<file path="config.mk">
export PLATFORM = asap7
export DESIGN_NAME = player_action_fsm
export DESIGN_NICKNAME = d
export VERILOG_FILES = /design/src/rtl/player_action_pkg.sv /design/src/rtl/player_action_fsm_timer.sv /design/src/rtl/player_action_fsm.sv
export SDC_FILE = /design/constraint.sdc
export NUM_CORES = 1
export LEC_CHECK = 0
export BUFFER_PORTS_ARGS = -buffer_cell BUFx2_ASAP7_75t_R
export CAP_MARGIN = 0
export CORE_MARGIN = 3
export CORE_UTILIZATION = 36
export CORNER = BC
export DETAILED_ROUTE_END_ITERATION = 8
export PLACE_DENSITY = 0.55
export SYNTH_ARGS = -nofsm -noshare
export SYNTH_HDL_FRONTEND = slang
export SYNTH_SLANG_ARGS = --single-unit
</file>
<file path="constraint.sdc">
# times in ps, capacitances in fF
create_clock -name clk -period 360 [get_ports clk]
set_clock_uncertainty 10 [all_clocks]
set_input_delay 54 -clock clk [delete_from_list [all_inputs] [get_ports clk]]
set_output_delay 54 -clock clk [all_outputs]
set_load 5 [all_outputs]
</file>
<file path="src/rtl/player_action_pkg.sv">
// Shared encodings for the per-player action sequencer: state codes,
// controller bit positions, move_dir codes and the registered flag bundle.
package player_action_pkg;

  localparam int STATE_W = 4;

  localparam logic [STATE_W-1:0] ST_IDLE    = 4'd0;
  localparam logic [STATE_W-1:0] ST_WALK    = 4'd1;
  localparam logic [STATE_W-1:0] ST_CROUCH  = 4'd2;
  localparam logic [STATE_W-1:0] ST_JUMP    = 4'd3;
  localparam logic [STATE_W-1:0] ST_WINDUP  = 4'd4;
  localparam logic [STATE_W-1:0] ST_ACTIVE  = 4'd5;
  localparam logic [STATE_W-1:0] ST_RECOVER = 4'd6;
  localparam logic [STATE_W-1:0] ST_SHIELD  = 4'd7;
  localparam logic [STATE_W-1:0] ST_STUN    = 4'd8;

  localparam int BTN_LEFT   = 0;
  localparam int BTN_RIGHT  = 1;
  localparam int BTN_UP     = 2;
  localparam int BTN_DOWN   = 3;
  localparam int BTN_ATTACK = 4;
  localparam int BTN_SHIELD = 5;
  localparam int BTN_RSVD   = 6;

  localparam logic [1:0] DIR_NONE  = 2'b00;
  localparam logic [1:0] DIR_LEFT  = 2'b01;
  localparam logic [1:0] DIR_RIGHT = 2'b10;

  typedef struct packed {
    logic attack_live;
    logic shield_up;
    logic airborne;
    logic crouching;
  } flags_t;

  // Both or neither direction pressed resolves to no movement.
  function automatic logic [1:0] resolve_dir(input logic left, input logic right);
    logic [1:0] d;
    d = DIR_NONE;
    if (left && !right) d = DIR_LEFT;
    else if (right && !left) d = DIR_RIGHT;
    return d;
  endfunction

endpackage

</file>
<file path="src/rtl/player_action_fsm_timer.sv">
// 8-bit loadable frame down-counter. Saturates at zero; expire flags the tick
// on which the count sits at 1, so a load of N lasts exactly N ticks.
module action_timer (
  input  logic       clk,
  input  logic       rst,
  input  logic       load,
  input  logic [7:0] value,
  input  logic       tick,
  output logic       expire,
  output logic       zero
);

  logic [7:0] cnt_q, cnt_d;
  logic       zero_q;

  always_comb begin
    cnt_d = cnt_q;
    if (load)                   cnt_d = value;
    else if (tick && cnt_q != '0) cnt_d = cnt_q - 8'd1;
  end

  always_ff @(posedge clk or posedge rst) begin
    if (rst) begin
      cnt_q  <= '0;
      zero_q <= 1'b1;
    end else begin
      cnt_q  <= cnt_d;
      zero_q <= (cnt_d == '0);
    end
  end

  assign expire = tick && (cnt_q == 8'd1);
  assign zero   = zero_q;

endmodule

</file>
<file path="src/rtl/player_action_fsm.sv">
// Per-player fighter action sequencer: arbitrates controller buttons once per
// frame tick and drives registered action flags and hit/block pulses.
module player_action_fsm
  import player_action_pkg::*;
#(
  parameter int JUMP_FRAMES     = 16,
  parameter int WINDUP_FRAMES   = 3,
  parameter int ACTIVE_FRAMES   = 2,
  parameter int RECOVER_FRAMES  = 6,
  parameter int SHIELD_MAX      = 90,
  parameter int SHIELD_COOLDOWN = 60,
  parameter int STUN_FRAMES     = 20
) (
  input  logic         clk,
  input  logic         reset,
  input  logic         frame_tick,
  input  logic [6:0]   controller_inputs,
  input  logic         hit,
  output logic [3:0]   state,
  output logic [1:0]   move_dir,
  output logic         attack_live,
  output logic         shield_up,
  output logic         airborne,
  output logic         crouching,
  output logic         shield_ready,
  output logic         hit_taken,
  output logic         blocked
);

  localparam logic [7:0] JUMP_N    = 8'(JUMP_FRAMES);
  localparam logic [7:0] WINDUP_N  = 8'(WINDUP_FRAMES);
  localparam logic [7:0] ACTIVE_N  = 8'(ACTIVE_FRAMES);
  localparam logic [7:0] RECOVER_N = 8'(RECOVER_FRAMES);
  localparam logic [7:0] SHIELD_N  = 8'(SHIELD_MAX);
  localparam logic [7:0] COOL_N    = 8'(SHIELD_COOLDOWN);
  localparam logic [7:0] STUN_N    = 8'(STUN_FRAMES);

  logic [3:0] state_q, state_d;
  logic [1:0] jump_dir_q, jump_dir_d;
  logic [1:0] move_dir_q, move_dir_d;
  logic       attack_prev_q, attack_prev_d;
  logic       hit_pending_q, hit_pending_d;
  logic       hit_taken_q, hit_taken_d;
  logic       blocked_q, blocked_d;
  flags_t     flags_q, flags_d;

  logic       ph_load, ph_expire, cd_load;
  logic [7:0] ph_value;
  logic       ph_unused_zero, cd_unused_expire;
  logic       unused_rsvd;

  logic       hit_now, atk_req, btn_shield, btn_up, btn_down;
  logic [1:0] dir;

  assign unused_rsvd = controller_inputs[BTN_RSVD];
  assign hit_now     = hit_pending_q | hit;
  assign atk_req     = controller_inputs[BTN_ATTACK] & ~attack_prev_q;
  assign btn_shield  = controller_inputs[BTN_SHIELD];
  assign btn_up      = controller_inputs[BTN_UP];
  assign btn_down    = controller_inputs[BTN_DOWN];
  assign dir         = resolve_dir(controller_inputs[BTN_LEFT], controller_inputs[BTN_RIGHT]);

  // Shared phase timer: jump, attack phases, stun and shield usage.
  action_timer u_phase (
    .clk    (clk),
    .rst    (reset),
    .load   (ph_load),
    .value  (ph_value),
    .tick   (frame_tick),
    .expire (ph_expire),
    .zero   (ph_unused_zero)
  );

  action_timer u_cooldown (
    .clk    (clk),
    .rst    (reset),
    .load   (cd_load),
    .value  (COOL_N),
    .tick   (frame_tick),
    .expire (cd_unused_expire),
    .zero   (shield_ready)
  );

  always_ff @(posedge clk or posedge reset) begin
    if (reset) begin
      state_q       <= ST_IDLE;
      jump_dir_q    <= DIR_NONE;
      move_dir_q    <= DIR_NONE;
      attack_prev_q <= 1'b0;
      hit_pending_q <= 1'b0;
      hit_taken_q   <= 1'b0;
      blocked_q     <= 1'b0;
      flags_q       <= '0;
    end else begin
      state_q       <= state_d;
      jump_dir_q    <= jump_dir_d;
      move_dir_q    <= move_dir_d;
      attack_prev_q <= attack_prev_d;
      hit_pending_q <= hit_pending_d;
      hit_taken_q   <= hit_taken_d;
      blocked_q     <= blocked_d;
      flags_q       <= flags_d;
    end
  end

  always_comb begin
    state_d       = state_q;
    jump_dir_d    = jump_dir_q;
    attack_prev_d = attack_prev_q;
    hit_pending_d = frame_tick ? 1'b0 : (hit_pending_q | hit);
    hit_taken_d   = 1'b0;
    blocked_d     = 1'b0;
    ph_load       = 1'b0;
    ph_value      = '0;
    cd_load       = 1'b0;

    if (frame_tick) begin
      attack_prev_d = controller_inputs[BTN_ATTACK];
      if (hit_now && state_q != ST_SHIELD) begin
        state_d     = ST_STUN;
        ph_load     = 1'b1;
        ph_value    = STUN_N;
        hit_taken_d = 1'b1;
      end else begin
        case (state_q)
          ST_IDLE, ST_WALK, ST_CROUCH: begin
            if (atk_req) begin
              state_d  = ST_WINDUP;
              ph_load  = 1'b1;
              ph_value = WINDUP_N;
            end else if (btn_shield && shield_ready) begin
              state_d  = ST_SHIELD;
              ph_load  = 1'b1;
              ph_value = SHIELD_N;
            end else if (btn_up) begin
              state_d    = ST_JUMP;
              ph_load    = 1'b1;
              ph_value   = JUMP_N;
              jump_dir_d = dir;
            end else if (btn_down) begin
              state_d = ST_CROUCH;
            end else if (dir != DIR_NONE) begin
              state_d = ST_WALK;
            end else begin
              state_d = ST_IDLE;
            end
          end
          // An absorbed hit only pulses blocked; release and exhaustion still apply.
          ST_SHIELD: begin
            blocked_d = hit_now;
            if (!btn_shield || ph_expire) begin
              state_d = ST_IDLE;
              cd_load = 1'b1;
            end
          end
          ST_JUMP, ST_WINDUP, ST_ACTIVE, ST_RECOVER, ST_STUN: begin
            if (ph_expire) begin
              case (state_q)
                ST_WINDUP: begin
                  state_d  = ST_ACTIVE;
                  ph_load  = 1'b1;
                  ph_value = ACTIVE_N;
                end
                ST_ACTIVE: begin
                  state_d  = ST_RECOVER;
                  ph_load  = 1'b1;
                  ph_value = RECOVER_N;
                end
                default: state_d = ST_IDLE;
              endcase
            end
          end
          default: state_d = ST_IDLE;
        endcase
      end
    end
  end

  // Outputs only move on a tick so WALK direction cannot drift between frames.
  always_comb begin
    move_dir_d = move_dir_q;
    flags_d    = flags_q;
    if (frame_tick) begin
      move_dir_d = DIR_NONE;
      if (state_d == ST_WALK)      move_dir_d = dir;
      else if (state_d == ST_JUMP) move_dir_d = jump_dir_d;
      flags_d.attack_live = (state_d == ST_ACTIVE);
      flags_d.shield_up   = (state_d == ST_SHIELD);
      flags_d.airborne    = (state_d == ST_JUMP);
      flags_d.crouching   = (state_d == ST_CROUCH);
    end
  end

  assign state       = state_q;
  assign move_dir    = move_dir_q;
  assign attack_live = flags_q.attack_live;
  assign shield_up   = flags_q.shield_up;
  assign airborne    = flags_q.airborne;
  assign crouching   = flags_q.crouching;
  assign hit_taken   = hit_taken_q;
  assign blocked     = blocked_q;

endmodule

</file>
**Word-level counts from Yosys, hierarchy flattened**

Cells that the tools add are included.
Widths: inputs -> output; s select.

- Register bits: 33
- Input port bits: 11
- Output and inout port bits: 13
- Word-level logic and storage cells: 105

- Add/sub/neg operators: 2
- Equality and inequality tests: 15
- Muxes and demuxes: 51
- Bitwise logic cells: 3
- Reductions and logical operators: 20

Operators by type and width:

| kind | number |
|---|---|
| $mux 8 | 4 |
| $mux 7 | 4 |
| $eq 4x3->1 const B | 6 |
| $mux 2 | 12 |
| $mux 1 | 18 |
| $eq 4x2->1 const B | 4 |
| $mux 4 | 4 |
| $reduce_bool 8->1 | 2 |
| $sub 8x1->8 const B | 2 |
| $pmux 7 s2 | 1 |
| $pmux 3 s2 | 2 |
| $pmux 4 s3 | 1 |
| $mux 3 | 3 |
| $eq 4x1->1 const B | 2 |
| $eq 8x1->1 const B | 1 |
| $logic_not 8->1 | 1 |
| $logic_and 1x1->1 | 7 |
| $mux 5 | 1 |
| $reduce_or 5->1 | 1 |
| $eq 4x4->1 const B | 1 |
| $logic_not 4->1 | 1 |
| $ne 4x3->1 const B | 1 |
| $reduce_bool 2->1 | 2 |
| $logic_not 1->1 | 3 |
| other kinds (7) | 7 |

**Depth between registers and ports, before layout**

Gate-level depths: netlist (run 1).

- Word-level depth: 16
- Gate-level depth with buffers: 9
- Mapped depth without buffers: 7

**By module**

Synthesis (run 1) repeated with hierarchy kept, for this count alone.

- Cell total of the unflattened synthesis: 259
- Area, all modules: 35.502 sq um

Modules (own cells, without submodules):

| module | times used | cells an instance | area each (sq um) | sequential area each (sq um) |
|---|---|---|---|---|
| player_action_fsm | 1 | 128 | 16.665 | 6.065 |
| action_timer at u_cooldown | 1 | 65 | 9.944 | 3.412 |
| action_timer at u_phase | 1 | 66 | 8.894 | 3.412 |

**Worst setup path before layout (run 1)**

No wires, ideal clock.

- Path kind: register -> register
- Start point: reg u_phase.cnt_q[6]
- End point: reg u_phase.cnt_q[6]
- Library setup time: 14.6 ps
- Data arrival time: 216.6 ps
- Required time: 335.4 ps
- Path slack: 118.8 ps
- Stages on the path, launching flop included: 10
- Path buffers: 2
- Clock period less this slack: 241.2 ps
- Cell sequence: DFFASRHQNx1 AND4x1 AND4x1 BUFx6f AND4x1 OAI21x1 BUFx4f AND2x2 NAND2x1 OA21x2

- Cells in the longest elaborated chain, start to end: 7
- Elaborated cells on any way between the ends: 12
- Classes of those cells: add/sub (1); eq/ne (1); mux (6); reduce/logical (4)

RTL lines:

| what | RTL line | source |
|---|---|---|
| start, declared | player_action_fsm_timer.sv:13 | `logic [7:0] cnt_q, cnt_d;` |
| start signal, assigned | player_action_fsm_timer.sv:27 | `cnt_q <= cnt_d;` |
| $eq 8x1->1 | player_action_fsm_timer.sv:32 | `assign expire = tick && (cnt_q == 8'd1);` |
| $logic_and 1x1->1 | player_action_fsm_timer.sv:32 |  |
| $mux 1 | player_action_fsm.sv:157 | `if (ph_expire) begin` |
| $pmux 1 s2 | player_action_fsm.sv:125 | `case (state_q)` |
| $mux 1 | player_action_fsm.sv:119 | `if (hit_now && state_q != ST_SHIELD) begin` |
| $mux 1 | player_action_fsm.sv:117 | `if (frame_tick) begin` |
| $mux 8 / $reduce_bool 2->1 (equally long branches) | -- |  |

Parallel ways exist; a longest one is shown, timed or not. The select of a mux whose other input is x is not followed.
A chain may end at the register's enable or synchronous reset.

**Worst setup path after layout (run 1)**

- Start point: reg u_phase.cnt_q[6]
- End point: reg u_phase.cnt_q[3]

Same word-level chain as after synthesis.

==> results.json, run 1 <==
{
  "fin_cells": 357,
  "timing.final.crit_period_ps": 271,
  "multiInputGateArea_sq_um": 16.2,
  "syn_to_final_growth_pct": 14.9,
  "cp.arrival_ps": 290,
  "p_int_mw": 0.255,
  "drive_gt1_frac": 0.333,
  "drv_cap": 0,
  "synth_cell_types": 32,
  "fin_area_sq_um": 36.3,
  "total_power_mw": 0.404,
  "grt_start_max_net_pins": 20,
  "wirelength_um": 632,
  "syn_inst": 237,
  "synth_top_cell_by_area": "DFFASRHQNx1",
  "synth_top_area_share": 0.396,
  "hold_violations": 0,
  "dr.pass1.iters": 2,
  "swShare": 0.369,
  "drt_iter0_markers": 47,
  "fmax_mhz": 3690,
  "fillers": 454,
  "cts_tree": "built",
  "grt_overflow_total": 0,
  "synth.avg_cell_area_sq_um": 0.133,
  "fp.dieH_um": 15.4,
  "post_cts_resized": 0,
  "route.detailed.drc": 0,
  "io_buffers": 22,
  "numCtsBuffers": 5,
  "relSlewSlack": 0.632,
  "p_seq_frac": 0.431,
  "dpl_cell_area_sq_um": 35.6,
  "tns_ps": 0,
  "final_nets": 301,
  "die_x_um": 15.4,
  "clock_power_share": 0.217,
  "r2r_slack_ps": 89,
  "htreeDepth": 2,
  "path_max_fanout": 11,
  "coreArea_sq_um": 83.2,
  "dp.cells": 349,
  "vias": 2205,
  "hold_class": "primary input to flip-flop",
  "hpwlAfterDp_um": 501,
  "tightest_slew_ps": 118,
  "outcome": "finished clean",
  "start_util": 0.379,
  "p_comb_frac": 0.352,
  "hold_depth": 2,
  "critPathKind": "flip-flop to flip-flop",
  "register_area_sq_um": 12.5,
  "yosysSeqAreaShare": 0.396,
  "p_leak_nw": 18.7,
  "grt_usage": 0.0340,
  "cellPowerDensity_nw_per_um2": 11100,
  "cts_hold_buf": 0,
  "cts.sinks": 33,
  "cp.required_ps": 379,
  "clk_latency_ps": 39,
  "setup_viol": 0,
  "ys_ff_latch": 33,
  "r2r_start": "u_phase.cnt_q[6]",
  "endpoint_kind": "flip-flop",
  "clk_path_buf_depth": 2,
  "cts_root_buf": "BUFx2",
  "detail_route.vias_per_cell": 6.18,
  "synth_area_sq_um": 31.6,
  "r2r-end": "u_phase.cnt_q[3]",
  "layout_common_cells": "36 x INVx1, 33 x DFFASRHQNx1, 33 x TIEHIx1",
  "ioPinCount": 24,
  "grt_pass1_wl_um": 1030,
  "grt_pass1_vias": 2038,
  "cts.clk_slew.worst_paths_ps": 27,
  "min_to": "hit_pending_q",
  "place_congestion": 0.536,
  "layout_commonest_cell": "INVx1",
  "start_kind": "flip-flop",
  "hp-start": "hit",
  "rsz0062_at_grt": "false",
  "wl_per_cell_um": 1.77,
  "final_max_slew_viol_count": 0,
  "p_sw_mw": 0.149,
  "dieArea_sq_um": 236,
  "synth_area_leaders": "DFFASRHQNx1 40%, OA21x2 6.5%, INVx1 5.0%",
  "row_count": 33,
  "r2r_cells": 7,
  "fin_crit_sh": 0.753,
  "ant_nets": 0,
  "yosys_warnings": 1,
  "postCtsSetupRepairBufs": 0,
  "num_antenna_cells": 0,
  "critPathLaunch": "u_phase.cnt_q[6]",
  "ir_drop_mv": 2.59
}
==> state kept, by name (all words and copies together) (netlist names) <==
register	flops
airborne	1
attack_live	1
attack_prev_q	1
blocked	1
crouching	1
hit_pending_q	1
hit_taken	1
jump_dir_q	2
move_dir	2
shield_up	1
state	4
u_cooldown.cnt_q	8
u_cooldown.zero	1
u_phase.cnt_q	8
==> power groups by stage <==
stage	registers (mW)	logic, mW	clock network (mW)
2_1_floorplan	0.174	0.131	0
3_3_place_gp	0.178	0.142	0
3_5_place_dp	0.178	0.143	0
4_1_cts	0.175	0.143	0.0899
5_1_grt	0.177	0.150	0.0943
6_report	0.174	0.142	0.0877
==> logic make-up after synthesis <==
logic type,count (synthesis),synth area share
buffers and inverters,49,0.0910
other,1,0.00139
xor gates and xnor gates,8,0.0406
AOI/OAI and AO/OA,67,0.243
DFF,33,0.396
and+or+nand+nor,79,0.228
==> synth_stat cells, drive strengths merged <==
| library cell | n |
|---|---|
| INV | 39 |
| DFFASRHQN | 33 |
| OA21 | 20 |
| NAND2 | 17 |
| AND2 | 15 |
| AO21 | 14 |
| NOR2 | 14 |
| BUF | 10 |
| AND4 | 9 |
| OAI21 | 9 |
| OA211 | 8 |
| AND3 | 7 |
| AO32 | 6 |
| OR3 | 6 |
| OR2 | 5 |
| OR4 | 5 |
| XNOR2 | 4 |
| XOR2 | 4 |
| AOI211 | 3 |
| OAI22 | 3 |
| OA22 | 2 |
| NOR3 | 1 |
| OA221 | 1 |
| OA31 | 1 |
| TIEHI | 1 |
==> final cells by class <==
| cell class | count | share of cell area |
|---|---|---|
| timing repair buffer | 24 | 0.0490 |
| clock buffer | 6 | 0.0149 |
| multi-input combinational | 154 | 0.445 |
| tie | 33 | 0.0398 |
| inverter | 39 | 0.0486 |
| sequential | 33 | 0.345 |
| clock inverter | 2 | 0.00442 |
| tap | 66 | 0.0531 |
==> per-stage QoR <==
stage | utilization | setup WS [ps] | hold slack, ps
after floorplan | - | 119 | 26.2
after global placement | 0.427 | 89.5 | 27.6
after detailed placement | 0.427 | 88.9 | 27.7
after CTS | 0.436 | 86.2 | 17.5
after global routing | 0.436 | 77.0 | 15.0
final | 0.436 | 89.1 | 18.2
==> per-layer routing <==
metal / track usage / vias up / part of all wire / routed length [um]
M1: - / 873 / - / -
M4: 0.0140 / 16 / 0.065 / 41
M6: 0 / 0 / 0 / 0
M2: 0.0800 / 1232 / 0.44 / 278
M3: 0.0634 / 84 / 0.47 / 299
M5: 0.00772 / 0 / 0.021 / 13
M7: 0 / - / 0 / 0
==> worst max-delay path, cell delays in order (launching register included) <==
cell         delay (ps)
DFFASRHQNx1          56
AND4x1               29
AND4x1               45
AND4x1               33
OAI21x1              23
NAND2x1              27
OA21x2               19
OA21x2               14
==> how the worst max path moves through the flow <==
stage                  endpoint  cells past startpoint
2_1_floorplan  u_phase.cnt_q[6]                      9
3_3_place_gp   u_phase.cnt_q[3]                      7
3_5_place_dp   u_phase.cnt_q[3]                      7
4_1_cts        u_phase.cnt_q[3]                      7
5_1_grt        u_phase.cnt_q[3]                      7
6_report       u_phase.cnt_q[3]                      7
Power figures use the tool's default switching activity.
==> inputs of run 2 (changes only) <==
Clock period 360 ps to 280 ps, I/O delays scaled along.
==> run 2 against run 1 <==
  * Power rose by 37%
  * Non-clock buffer count rose by 6
  * Maximum frequency grew 4.1%
  * Hold slack got worse by 12 ps
  * Global-route usage fell by 0.076 points
  * Sequential power rose by 26%
  * Cell count is 1.7% higher
  * Die area unchanged
  * Register-to-register slack lost 69 ps
  * Setup slack worse by 69 ps
  * Critical endpoint unchanged
==> results.json, run 2 (synthesis results as in run 1) <==
{
  "r2r_start": "u_phase.cnt_q[5]",
  "p_seq_frac": 0.399,
  "row_count": 33,
  "crit_chain": "AND4x1, AND4x1, AND4x1, OAI21x1, NAND2x1, OA21x2, OA21x2",
  "cts_hold_buf": 0,
  "clk_path_buf_depth": 2,
  "crit_slowest_cell": "DFFASRHQNx1",
  "hpwlAfterDp_um": 495,
  "swShare": 0.339,
  "setup_viol": 0,
  "layout_commonest_cell": "INVx1",
  "ir_drop_mv": 3.45,
  "cts_root_buf": "BUFx2",
  "endpoint_kind": "flip-flop",
  "post_cts_resized": 0,
  "cp.arrival_ps": 278,
  "fin_crit_sh": 0.929,
  "tns_ps": 0,
  "die_x_um": 15.4,
  "wirelength_um": 627,
  "vias": 2229,
  "drive_gt1_frac": 0.347,
  "worst_slack_ps": 19.7,
  "cp.required_ps": 298,
  "rsz0062_at_grt": "false",
  "r2r_slack_ps": 20,
  "clk_latency_ps": 39,
  "r2r_cells": 7,
  "crit_cells": 7,
  "relSlewSlack": 0.725,
  "cts.sinks": 33,
  "grt_overflow_total": 0,
  "timing.final.crit_period_ps": 260,
  "outcome": "finished clean",
  "route.detailed.drc": 0,
  "r2r-end": "u_phase.cnt_q[3]",
  "drt_iter0_markers": 53,
  "m3WireLength_um": 292,
  "grt_usage": 0.0332,
  "final_nets": 307,
  "p_comb_frac": 0.350,
  "p_leak_nw": 19.5,
  "dieArea_sq_um": 236,
  "final_max_slew_viol_count": 0,
  "dr.pass1.iters": 2,
  "htreeDepth": 2,
  "start_kind": "flip-flop",
  "drt-m2-wl_um": 271,
  "pre_cts_slack_ps": 21.4,
  "grt_pass1_wl_um": 1010,
  "p_int_mw": 0.366,
  "io_buffers": 22,
  "critPathKind": "flip-flop to flip-flop",
  "fp.dieH_um": 15.4,
  "coreArea_sq_um": 83.2,
  "p_sw_mw": 0.187,
  "crit_family": "simple AND/OR/NAND/NOR gates",
  "num_antenna_cells": 0,
  "cts_tree": "built",
  "detail_route.vias_per_cell": 6.14,
  "layout_common_cells": "36 x INVx1, 33 x DFFASRHQNx1, 33 x TIEHIx1",
  "wl_per_cell_um": 1.73,
  "fillers": 483,
  "crit_path_max_incr_delay_ps": 54,
  "postCtsSetupRepairBufs": 0,
  "ant_nets": 0,
  "hold_class": "primary input to flip-flop",
  "worst-path-buf-inv": 0,
  "tightest_slew_ps": 87.9,
  "critPathLaunch": "u_phase.cnt_q[5]",
  "ioPinCount": 24,
  "hp-start": "hit",
  "start_util": 0.379,
  "hold_depth": 2,
  "grt_start_max_net_pins": 22,
  "drv_cap": 0,
  "hold_violations": 0,
  "numCtsBuffers": 5,
  "fmax_mhz": 3840,
  "path_max_fanout": 9,
  "grt_pass1_vias": 2075,
  "syn_to_final_growth_pct": 17.4,
  "place_congestion": 0.528,
  "clock_power_share": 0.251,
  "wl_m4_um": 45,
  "cellPowerDensity_nw_per_um2": 14900,
  "path_common_cell": "AND4x1",
  "cts.clk_slew.worst_paths_ps": 26,
  "min_to": "hit_pending_q"
}
## run 2: cell count changes in the layout (fill, tap and decap cells not counted), sizes merged
| cell | delta |
|---|---|
| BUF | +8 |
| INV | -2 |
## run 2: power by group through the flow
stage,Sequential (mW),Combinational (mW),Clock (mW)
4_1_cts,0.221,0.195,0.142
6_report,0.220,0.194,0.139
3_3_place_gp,0.225,0.194,0
2_1_floorplan,0.224,0.169,0
5_1_grt,0.224,0.204,0.148
3_5_place_dp,0.225,0.194,0
## run 2: metrics by stage
stage	cell area (sq um)	util	total power, mW	hold slack [ps]	cells
3_5_place_dp	36.2	0.434	0.420	27.6	355
2_1_floorplan	33.0	-	0.393	26.2	269
3_3_place_gp	36.2	0.434	0.419	27.5	355
4_1_cts	37.1	0.445	0.558	5.92	363
5_1_grt	37.1	0.445	0.576	3.21	363
6_report	37.1	0.445	0.553	5.99	363
## run 2: worst max path at each step
stage,end
6_report,u_phase.cnt_q[3]
5_1_grt,u_phase.cnt_q[3]
4_1_cts,u_phase.cnt_q[3]
3_5_place_dp,u_phase.cnt_q[3]
3_3_place_gp,u_phase.cnt_q[3]
2_1_floorplan,u_phase.cnt_q[6]
## run 2: layer usage
metal / global-route usage / part of all wire / vias to the layer above
M1: - / - / 885
M2: 0.0761 / 0.43 / 1251
M3: 0.0628 / 0.47 / 76
M4: 0.0138 / 0.072 / 17
M5: 0.00858 / 0.026 / 0
M6: 0 / 0 / 0
M7: 0 / 0 / -
## run 2: final cells by class
cell class	count	area, sq um	area share
Sequential cell	33	12.5	0.338
Inverter	39	1.76	0.0476
Tap cell	66	1.92	0.0519
Tie cell	33	1.44	0.0389
Multi-Input combinational cell	154	16.2	0.436
Timing Repair Buffer	30	2.36	0.0637
Clock buffer	8	0.904	0.0244
==> inputs of run 3 (changes only) <==
Settings changed: ABC_AREA set to 1.
==> run 3 against run 2 <==
  * Clock power down 14%
  * Sequential share of layout area fell by 3.0 points
  * Global-route usage about the same
  * Non-clock buffer count shrank 1
  * Combinational power rose by 56%
  * Register-to-register slack barely moved
  * Largest power group is now combinational logic
  * Count of clock-buffer cells in the layout fell by 2
  * Final area increased by 9.7%
  * Highest routed layer unchanged
  * Maximum frequency decreased by 0.45%
  * Die area up 6.0%
  * Hold slack got worse by 1.6 ps
==> results.json, run 3 <==
{
  "outcome": "finished clean",
  "r2r_start": "state[3]",
  "rsz0062_at_grt": "false",
  "grt_pass1_vias": 2106,
  "ant_nets": 0,
  "synth_cell_types": 36,
  "swShare": 0.427,
  "grt_start_max_net_pins": 22,
  "tns_ps": 0,
  "dp.cells": 395,
  "critPathLaunch": "state[3]",
  "grt_overflow_total": 0,
  "r2r_cells": 9,
  "layout_common_cells": "42 x INVx1, 33 x DFFASRHQNx1, 33 x TIEHIx1",
  "num_antenna_cells": 0,
  "layout_commonest_cell": "INVx1",
  "final_nets": 343,
  "fmax_mhz": 3830,
  "io_buffers": 22,
  "cts_hold_buf": 0,
  "fin_crit_sh": 0.934,
  "yosys_warnings": 1,
  "yosysSeqAreaShare": 0.360,
  "final_max_slew_viol_count": 0,
  "post_cts_resized": 0,
  "postCtsSetupRepairBufs": 0,
  "drt_iter0_markers": 58,
  "ioPinCount": 24,
  "fin_cells": 403,
  "hold_violations": 0,
  "ir_drop_mv": 2.93,
  "vias": 2259,
  "start_kind": "flip-flop",
  "clk_path_buf_depth": 2,
  "endpoint_kind": "flip-flop",
  "p_comb_frac": 0.465,
  "fp.dieH_um": 15.8,
  "cts_root_buf": "BUFx2",
  "place_congestion": 0.532,
  "total_power_mw": 0.650,
  "yosys-top-cells-count": "42 x INVx1, 33 x DFFASRHQNx1, 32 x NOR2x1, 29 x NAND2x1, 17 x AOI21x1",
  "start_util": 0.376,
  "synthFlopType": "DFFASRHQNx1",
  "wl_per_cell_um": 1.67,
  "timing.final.crit_period_ps": 261,
  "tightest_slew_ps": 127,
  "hold_class": "primary input to flip-flop",
  "syn_to_final_growth_pct": 17.1,
  "synth_area_sq_um": 34.7,
  "drive_gt1_frac": 0.273,
  "cp.arrival_ps": 278,
  "row_count": 35,
  "detail_route.vias_per_cell": 5.61,
  "ys_ff_latch": 33,
  "setup_viol": 0,
  "cp.required_ps": 297,
  "wirelength_um": 671,
  "p_sw_mw": 0.278,
  "synth_top_cell_by_area": "DFFASRHQNx1",
  "synth_top_area_share": 0.360,
  "cts.sinks": 33,
  "htreeDepth": 2,
  "r2r_slack_ps": 19,
  "synth_area_leaders": "DFFASRHQNx1 36%, NOR2x1 8.1%, NAND2x1 7.3%",
  "yosysMostFrequentCell": "INVx1",
  "drv_cap": 0,
  "grt_pass1_wl_um": 1060,
  "p_seq_frac": 0.351,
  "syn_inst": 268,
  "critPathKind": "flip-flop to flip-flop",
  "hpwlAfterDp_um": 534,
  "synth.avg_cell_area_sq_um": 0.130,
  "dr.pass1.iters": 3,
  "numCtsBuffers": 5,
  "r2r-end": "u_phase.cnt_q[3]",
  "relSlewSlack": 0.604,
  "cts_tree": "built",
  "p_leak_nw": 21.3,
  "route.detailed.drc": 0,
  "grt_usage": 0.0331,
  "coreArea_sq_um": 92.4,
  "clk_latency_ps": 39,
  "path_max_fanout": 10,
  "dieArea_sq_um": 250,
  "die_x_um": 15.8,
  "p_int_mw": 0.372,
  "fillers": 494,
  "critical_path.endpoint": "u_phase.cnt_q[3]",
  "cellPowerDensity_nw_per_um2": 16000,
  "cts.clk_slew.worst_paths_ps": 26,
  "clock_power_share": 0.184,
  "async_reset_ff_frac": 1.00
}
run 3: area by class of cell:
cell class | count | area, sq um | area share
clock buffer | 6 | 0.598 | 0.0147
multi-input combinational | 178 | 19.1 | 0.471
timing repair buffer | 29 | 2.22 | 0.0545
tap | 70 | 2.04 | 0.0502
tie | 33 | 1.44 | 0.0355
sequential | 33 | 12.5 | 0.308
inverter | 52 | 2.55 | 0.0628
clock inverter | 2 | 0.146 | 0.00359
run 3: worst max-delay path, stage by stage, from the launching register on:
cell         delay, ps
DFFASRHQNx1         61
NAND2x1             24
NOR2x2              16
INVx2               11
NOR2x1              12
OR4x2               40
NAND2x2             22
NAND2x2             25
NOR2x1              11
AO21x2              13
run 3: metal layers:
| metal | up-vias | wire (um) | GRT usage |
|---|---|---|---|
| M3 | 70 | 290 | 0.0571 |
| M2 | 1240 | 305 | 0.0810 |
| M4 | 13 | 61 | 0.0158 |
| M6 | 0 | 0 | 0 |
| M5 | 0 | 13 | 0.00785 |
| M7 | - | 0 | 0 |
| M1 | 936 | - | - |
run 3: kinds of logic (layout without fill, tap and decap cells):
family / Yosys count / in the layout / share of synthesized area
DFF: 33 / 33 / 0.360
buffers and inverters: 56 / 89 / 0.0869
AOI/OAI and AO/OA: 59 / 59 / 0.191
xor gates and xnor gates: 5 / 5 / 0.0231
other: 1 / 33 / 0.00126
and+or+nand+nor: 114 / 114 / 0.337
run 3: stage by stage:
stage | setup WS [ps] | util | hold WS [ps] | cell area, sq um
after floorplan | 39.1 | - | 34.3 | 36.1
after global placement | 20.0 | 0.432 | 36.4 | 39.9
after detailed placement | 19.4 | 0.432 | 37.1 | 39.9
after CTS | 17.7 | 0.440 | 3.06 | 40.6
after global routing | 10.9 | 0.440 | 2.43 | 40.6
final | 18.6 | 0.440 | 4.42 | 40.6
run 3: power by group through the flow:
| stage | sequential [mW] | combinational (mW) | clock, mW |
|---|---|---|---|
| floorplan | 0.237 | 0.260 | 0 |
| global placement | 0.233 | 0.302 | 0 |
| detailed placement | 0.233 | 0.303 | 0 |
| CTS | 0.228 | 0.304 | 0.123 |
| global route | 0.231 | 0.317 | 0.127 |
| finish | 0.228 | 0.302 | 0.120 |
run 3: worst min path at each step:
stage,start,cells after the start,to,slack (ps)
2_1_floorplan,controller_inputs[4],1,attack_prev_q,34
3_3_place_gp,move_dir[1],3,move_dir[1],36
3_5_place_dp,move_dir[0],3,move_dir[0],37
4_1_cts,controller_inputs[4],2,attack_prev_q,3
5_1_grt,controller_inputs[4],2,attack_prev_q,2
6_report,controller_inputs[4],2,attack_prev_q,4
